==> config.mk <==
export PLATFORM = asap7
export DESIGN_NAME = pad_event_encoder
export DESIGN_NICKNAME = d
export VERILOG_FILES = /design/src/rtl/pad_event_encoder.sv
export SDC_FILE = /design/constraint.sdc
export NUM_CORES = 1
export LEC_CHECK = 0
export ABC_AREA = 1
export BUFFER_PORTS_ARGS = -buffer_cell BUFx2_ASAP7_75t_R
export CAP_MARGIN = 20
export CORE_MARGIN = 0.5
export CORE_UTILIZATION = 30
export CORNER = TC
export CTS_BUF_LIST = BUFx8_ASAP7_75t_R
export CTS_CLUSTER_SIZE = 28
export DETAILED_ROUTE_END_ITERATION = 10
export GPL_TIMING_DRIVEN = 1
export PLACE_DENSITY = 0.44
export SYNTH_ARGS = -nofsm -noshare
export SYNTH_HDL_FRONTEND = slang
export SYNTH_SLANG_ARGS = --single-unit
==> constraint.sdc <==
# times in ps, capacitances in fF
create_clock -name clk -period 550 [get_ports clk]
set_input_delay 0 -clock clk [delete_from_list [all_inputs] [get_ports clk]]
set_output_delay 0 -clock clk [all_outputs]
set_load 3 [all_outputs]
==> src/rtl/pad_event_encoder.sv <==
// pad_event_encoder: synchronizes N_PADS raw pad levels, filters them, turns
// rising edges of the filtered level into press events and queues the pad
// indices in a small FIFO for a valid/ready consumer.
//
// Build option: define PAD_DEBOUNCE_EN to give every pad a DB_CYCLES-long
// debounce counter. Without it the filtered state is sync2 delayed by one clock,
// and DB_CYCLES has no effect.
//
// Handshake: ev_valid/ev_idx come from registered FIFO state only. An event is
// consumed on the rising edge where ev_valid && ev_ready. ev_idx is held stable
// while ev_valid is high and ev_ready is low.
module pad_event_encoder #(
   parameter int N_PADS     = 12,
   parameter int IDX_W      = 4,
   parameter int FIFO_DEPTH = 4,
   parameter int DB_CYCLES  = 4
) (
   input  logic              clk,
   input  logic              rst_n,
   input  logic [N_PADS-1:0] pad_in,
   input  logic              ev_ready,
   input  logic              ovf_clr,
   output logic              ev_valid,
   output logic [IDX_W-1:0]  ev_idx,
   output logic              any_held,
   output logic              overflow
);

   localparam int AW = $clog2(FIFO_DEPTH);

   logic [N_PADS-1:0] sync1;
   logic [N_PADS-1:0] sync2;
   logic [N_PADS-1:0] st;
   logic [N_PADS-1:0] st_next;
   logic [N_PADS-1:0] press;
   logic [N_PADS-1:0] pending;
   logic [N_PADS-1:0] low_mask;
   logic [N_PADS-1:0] clr_mask;
   logic [IDX_W-1:0]  push_idx;
   logic              push;
   logic              pop;
   logic              empty;
   logic              full;
   logic              ovf_set;
   logic [AW:0]       wr_ptr;
   logic [AW:0]       rd_ptr;
   logic [IDX_W-1:0]  mem [FIFO_DEPTH];

   // Two-flop synchronizer; nothing downstream sees pad_in directly.
   always_ff @(posedge clk or negedge rst_n) begin
      if (!rst_n) begin
         sync1 <= '0;
         sync2 <= '0;
      end else begin
         sync1 <= pad_in;
         sync2 <= sync1;
      end
   end

`ifdef PAD_DEBOUNCE_EN
   localparam int CW = $clog2(DB_CYCLES + 1);
   localparam logic [CW-1:0] DB_LAST = CW'(DB_CYCLES - 1);

   logic [CW-1:0] db_cnt [N_PADS];

   // A pad flips once its synchronized level has disagreed for DB_CYCLES clocks.
   always_comb begin
      st_next = st;
      for (int i = 0; i < N_PADS; i++) begin
         if ((sync2[i] != st[i]) && (db_cnt[i] == DB_LAST)) begin
            st_next[i] = ~st[i];
         end
      end
   end

   // Per-pad mismatch counters: count while disagreeing, restart on agreement or flip.
   always_ff @(posedge clk or negedge rst_n) begin
      if (!rst_n) begin
         for (int i = 0; i < N_PADS; i++) begin
            db_cnt[i] <= '0;
         end
      end else begin
         for (int i = 0; i < N_PADS; i++) begin
            if ((sync2[i] == st[i]) || (db_cnt[i] == DB_LAST)) begin
               db_cnt[i] <= '0;
            end else begin
               db_cnt[i] <= db_cnt[i] + CW'(1);
            end
         end
      end
   end
`else
   // Filtered state is simply sync2 one clock later.
   assign st_next = sync2;
`endif

   // Filtered pad state and the registered any-held summary.
   always_ff @(posedge clk or negedge rst_n) begin
      if (!rst_n) begin
         st       <= '0;
         any_held <= 1'b0;
      end else begin
         st       <= st_next;
         any_held <= |st;
      end
   end

   assign press = st_next & ~st;

   // Lowest-index pending pad: scan downward so the lowest set bit wins.
   always_comb begin
      push_idx = '0;
      low_mask = '0;
      for (int i = N_PADS - 1; i >= 0; i--) begin
         if (pending[i]) begin
            push_idx    = IDX_W'(i);
            low_mask    = '0;
            low_mask[i] = 1'b1;
         end
      end
   end

   assign empty    = (wr_ptr == rd_ptr);
   assign full     = (wr_ptr[AW-1:0] == rd_ptr[AW-1:0]) && (wr_ptr[AW] != rd_ptr[AW]);
   assign pop      = ~empty & ev_ready;
   assign push     = (|pending) & (~full | pop);
   assign clr_mask = push ? low_mask : '0;
   // A new press on a pad whose earlier press is still waiting gets merged.
   assign ovf_set  = |(press & pending & ~clr_mask);

   // Pending mask: collect new presses, retire the bit moved into the FIFO.
   always_ff @(posedge clk or negedge rst_n) begin
      if (!rst_n) begin
         pending <= '0;
      end else begin
         pending <= (pending & ~clr_mask) | press;
      end
   end

   // Sticky overflow; a new merge wins over a simultaneous clear.
   always_ff @(posedge clk or negedge rst_n) begin
      if (!rst_n) begin
         overflow <= 1'b0;
      end else if (ovf_set) begin
         overflow <= 1'b1;
      end else if (ovf_clr) begin
         overflow <= 1'b0;
      end
   end

   // Event FIFO: pointers carry one extra wrap bit to tell full from empty.
   always_ff @(posedge clk or negedge rst_n) begin
      if (!rst_n) begin
         wr_ptr <= '0;
         rd_ptr <= '0;
         for (int i = 0; i < FIFO_DEPTH; i++) begin
            mem[i] <= '0;
         end
      end else begin
         if (push) begin
            mem[wr_ptr[AW-1:0]] <= push_idx;
            wr_ptr              <= wr_ptr + 1'b1;
         end
         if (pop) begin
            rd_ptr <= rd_ptr + 1'b1;
         end
      end
   end

   assign ev_valid = ~empty;
   assign ev_idx   = empty ? '0 : mem[rd_ptr[AW-1:0]];

endmodule

; After elaboration in Yosys (flattened, before gate mapping)
; Cells that the tools add are included.
[totals]
register_bits = 72
word_cells = 74
[classes]
addsub = 2
order_cmp = 3
eq_ne = 3
n_mux = 34
bitwise_logic = 14
reduce_logical = 6
[op_table]
columns = cell, n
row1 = 12-bit two-way mux, 13
row2 = 4-bit two-way mux, 16
row3 = 12-bit AND, 4
row4 = 12-bit OR reduction, 3
row5 = 12-bit NOT, 2
row6 = 16-bit bitwise mux, 1
row7 = 12-bit bitwise OR, 1
row8 = 4-bit binary-select mux with 2-bit select, 1
row9 = 4-bit demux with 2-bit select, 1
row10 = "3-bit by 1-bit adder with 3-bit output, second input constant", 2
row11 = "3-bit greater-or-equal comparator, second input constant", 2
row12 = 2-bit NOT with 3-bit output, 2
row13 = 3-bit == test, 1
row14 = "3-bit by 1-bit less-than comparator with 1-bit output, second input constant", 1
row15 = 1-bit AND, 2
row16 = 2-bit == test, 1
row17 = 1-bit logical AND, 2
row18 = 1-bit two-way mux, 2
row19 = 1-bit NOT, 2
row20 = 2-bit nonzero test, 1
row21 = 1-bit != test, 1
row22 = 1-bit bitwise OR, 1

; Depth between registers and ports, before layout
[depth]
depth_word = 17
mapped_depth = 11
mapped_depth_nobuf = 11

; Least setup slack after synthesis
; No wires, ideal clock.
[synth_path]
path_type = register to register
start = register pending[0]
end = register mem[8] (netlist bit)
setup_time_ps = 26.3
arrival_time_ps = 279.3
path_slack_ps = 244.4
path_stages_with_launch = 10
n_path_buf = 1
path_cell_list = DFFASRHQNx1 NAND2x2 NOR2x2 NAND3x2 NAND2x2 INVx4 AND3x1 BUFx6f NOR2x1 AOI21x1
[synth_via]
elab_chain_len = 2
[synth_lines]
columns = element, line
row1 = start: declaration, 36  ; logic [N_PADS-1:0] pending;
row2 = start signal: assignment, 136  ; pending <= (pending & ~clr_mask) | press;
row3 = 12-bit OR reduction or 4-bit two-way mux (tied branches), "126, 115"
row4 = 1-bit AND or 16-bit bitwise mux (tied branches), "126, 161"
row5 = end signal: indexed assignment, 161  ; mem[wr_ptr[AW-1:0]] <= push_idx;
row6 = end: declaration, 47  ; logic [IDX_W-1:0] mem [FIFO_DEPTH];
; Parallel ways exist; a longest one is shown, timed or not.
; A chain may end at the register's enable or synchronous reset.

; Worst setup path after layout
[layout_path]
start = register rd_ptr[0]
end = register mem[8] (netlist bit)
[layout_via]
elab_chain_len = 5
[layout_lines]
columns = element, line
row1 = start: declaration, 46  ; logic [AW:0] rd_ptr;
row2 = start signal: assignment, 165  ; rd_ptr <= rd_ptr + 1'b1;
row3 = 3-bit == test or 2-bit == test (tied branches), "123, 124"
row4 = 1-bit NOT or 1-bit logical AND (tied branches), "125, 124"
row5 = 1-bit AND or 1-bit NOT (tied branches), "125, 126"
row6 = 1-bit bitwise OR *, 126  ; assign push = (|pending) & (~full | pop);
row7 = 1-bit AND *, 126
; Mark *: on every way between the ends. The rest lies on a longest branch, timed or not.

==> out/qor.yml <==
required_ps: 585
synth.area.top_cells: "DFFASRHQNx1 56%, NAND2x1 5.7%, INVx1 5.3%"
synth_top_cell_area_share: 0.557
rows: 47
yosys_warnings: 1
grt_overflow: 0
synth_top_cell_by_area: "DFFASRHQNx1"
cts_root_buf: "BUFx8"
p_comb_frac: 0.406
fillCellCount: 807
cp.arrival_ps: 382
p_clk_frac: 0.241
first_pass_iters: 2
track_usage: 0.0577
setup_viol: 0
diodes: 0
fp.dieW_um: 13.8
cts.clk_slew.worst_paths_ps: 17
rsz0062_at_grt: "false"
fmax_ghz: 2.88
wl_per_cell_um: 1.46
totalWireLength_um: 815
wl_m4_um: 42
port_buffers: 22
via_per_inst: 5.21
hold_buffers: 50
skew_ps: 2.91
drtAntennaViolNets: 0
cts_buffers: 9
fin_ws_ps: 202
synth_cell_types: 26
postSynthCellCount: 310
syn-cell-area_um2: 49.0
placed_area_um2: 56.0
pin_count: 23
p_sw_w: 0.000215
cts_setup_buffers: 0
finalHoldViolations: 0
end_kind: "flip-flop"
drc: 0
critPathMaxFanout: 12
clk_latency_ps: 54
wl_m2_um: 310
htreeDepth: 3
path_buf_inv: 1
power_density_mw_per_mm2: 8890
synth.yosys.seq_area_share: 0.557
swShare: 0.389
area_delta_synth_final_pct: 27.1
ys_ff_latch: 72
nets: 477
drtIter0Drc: 67
grt_pass1_wl_mm: 1.35
drive_gt1_frac: 0.294
power.leakage_nw: 38.7
cts_tree: "built"
cts_sinks: 72
finalCritPeriodShare: 0.632
p_int_w: 0.000338
critPathSlowestCell: "DFFASRHQNx1"
status: "finished clean"
worstPathCellList: "XOR2x2 > NOR2x2 > NAND2x2 > NAND2x2 > INVx4 > AND3x1 > NOR2x1 > AOI21x1"
crit_type: "flip-flop to flip-flop"
initial_core_util: 0.304
dpl.hpwl_um: 587
wl_m3_um: 450
die_h_um: 13.8
cp_common_cell: "NAND2x2"
report.final.slew_viol_count: 0
drv_cap: 0
fp.coreArea_um2: 161
layout_common_cells: "72 x DFFASRHQNx1, 72 x TIEHIx1, 72 x BUFx2"
gp_congestion: 0.527
cp-start-kind: "flip-flop"
grt_max_degree: 49
dieArea_um2: 190
critPathTopFamily: "simple AND/OR/NAND/NOR gates"
period_needed_ps: 348
cts_resized: 0
pwr-share-seq: 0.354
via_count: 2917
fin_setup_tns_ps: 0
irDropWorstVdd_uv: 2090
min_path_type: "input pin to asynchronous set/reset pin"
grt_pass1_vias: 2850
syn_area_per_cell_um2: 0.158
worst_slew_pin_slew_ps: 211
design_area_um2: 62.2
relSlewSlack: 0.341
place_ws_ps: 201
cpPeakStageDelay_ps: 98
clock_path_buffers: 2
==> synth_stat cells <==
cell type / instances
NAND3x2: 1
AND3x4: 1
DFFASRHQNx1: 72
AND2x2: 9
AOI21x1: 18
OR3x1: 1
NAND2x1: 32
INVx1: 59
OAI21x1: 6
OA21x2: 14
AND4x1: 3
XOR2x2: 7
NOR2x2: 4
NOR3x1: 3
TIEHIx1: 1
NAND2x2: 4
NOR2x1: 27
AO31x2: 1
AND3x1: 6
BUFx6f: 3
AO21x2: 4
AO21x1: 23
XNOR2x2: 2
BUFx2: 1
INVx4: 1
NAND3x1: 7
==> layout make-up <==
class                   count  area [µm²]  share of cell area
flip-flops and latches     72        27.3               0.439
multi-input cells         173        18.5               0.297
repair buffers             73        5.34              0.0858
tie cells                  72        3.15              0.0506
well taps                  94        2.74              0.0440
inverters                  60        2.67              0.0429
clock buffers              10        1.75              0.0281
clock inverters             6       0.831              0.0134
==> metrics by stage <==
stage                     power (W)  cells  hold slack, ps  utilization
after floorplan            0.000394    381           -21.2            -
after global placement     0.000419    494            5.38        0.348
after detailed placement   0.000419    494            5.46        0.348
after CTS                  0.000559    560            4.65        0.386
after global routing       0.000577    560            6.00        0.386
final                      0.000553    560            1.29        0.386
==> routing by layer <==
layer / GRT usage / share of wire / up-vias
M7: 0 / 0 / -
M6: 0 / 0 / 0
M5: 0.0128 / 0.015 / 0
M4: 0.0268 / 0.052 / 13
M3: 0.126 / 0.55 / 67
M2: 0.115 / 0.38 / 1648
M1: - / - / 1189
==> worst register-to-register path: stages (launching register included) <==
cell	delay, ps
DFFASRHQNx1	98
XOR2x2	53
NOR2x2	12
NAND2x2	29
NAND2x2	21
INVx4	17
AND3x1	58
NOR2x1	25
AOI21x1	16
==> power by group through the flow <==
stage	logic (W)	clock network, W	registers (W)
final	0.000224	0.000133	0.000196
after global routing	0.000238	0.000141	0.000198
after CTS	0.000227	0.000136	0.000196
after detailed placement	0.000220	0	0.000199
after global placement	0.000220	0	0.000199
after floorplan	0.000201	0	0.000193
==> cell families after synthesis <==
group	synth area share
DFF	0.557
other	0.000893
AOI/OAI and AO/OA	0.141
buffers and inverters	0.0649
xor gates and xnor gates	0.0295
and+or+nand+nor	0.207
==> path summary, 6_finish.rpt <==
kind                                       start                     to  slack (ps)  cells after the start
max                        rd_ptr[0]$_DFFE_PN0P_     mem[8]$_DFFE_PN0P_         202                      8
min                                        rst_n     mem[0]$_DFFE_PN0P_           1                      2
max reg2reg                rd_ptr[0]$_DFFE_PN0P_     mem[8]$_DFFE_PN0P_         202                      8
min reg2reg                   sync1[3]$_DFF_PN0_   st_next[3]$_DFF_PN0_          45                      1
max in group asynchronous                  rst_n   pending[1]$_DFF_PN0_         423                      3
min in group clk                        ev_ready  rd_ptr[0]$_DFFE_PN0P_           6                      4
==> state kept, by name (all words and copies together), names as in the netlist <==
name,flops
pending,12
overflow,1
any_held,1
mem,16
rd_ptr,3
sync1,12
wr_ptr,3
st_next,12
st,12
Note: power is estimated with default switching activity, not from simulation.
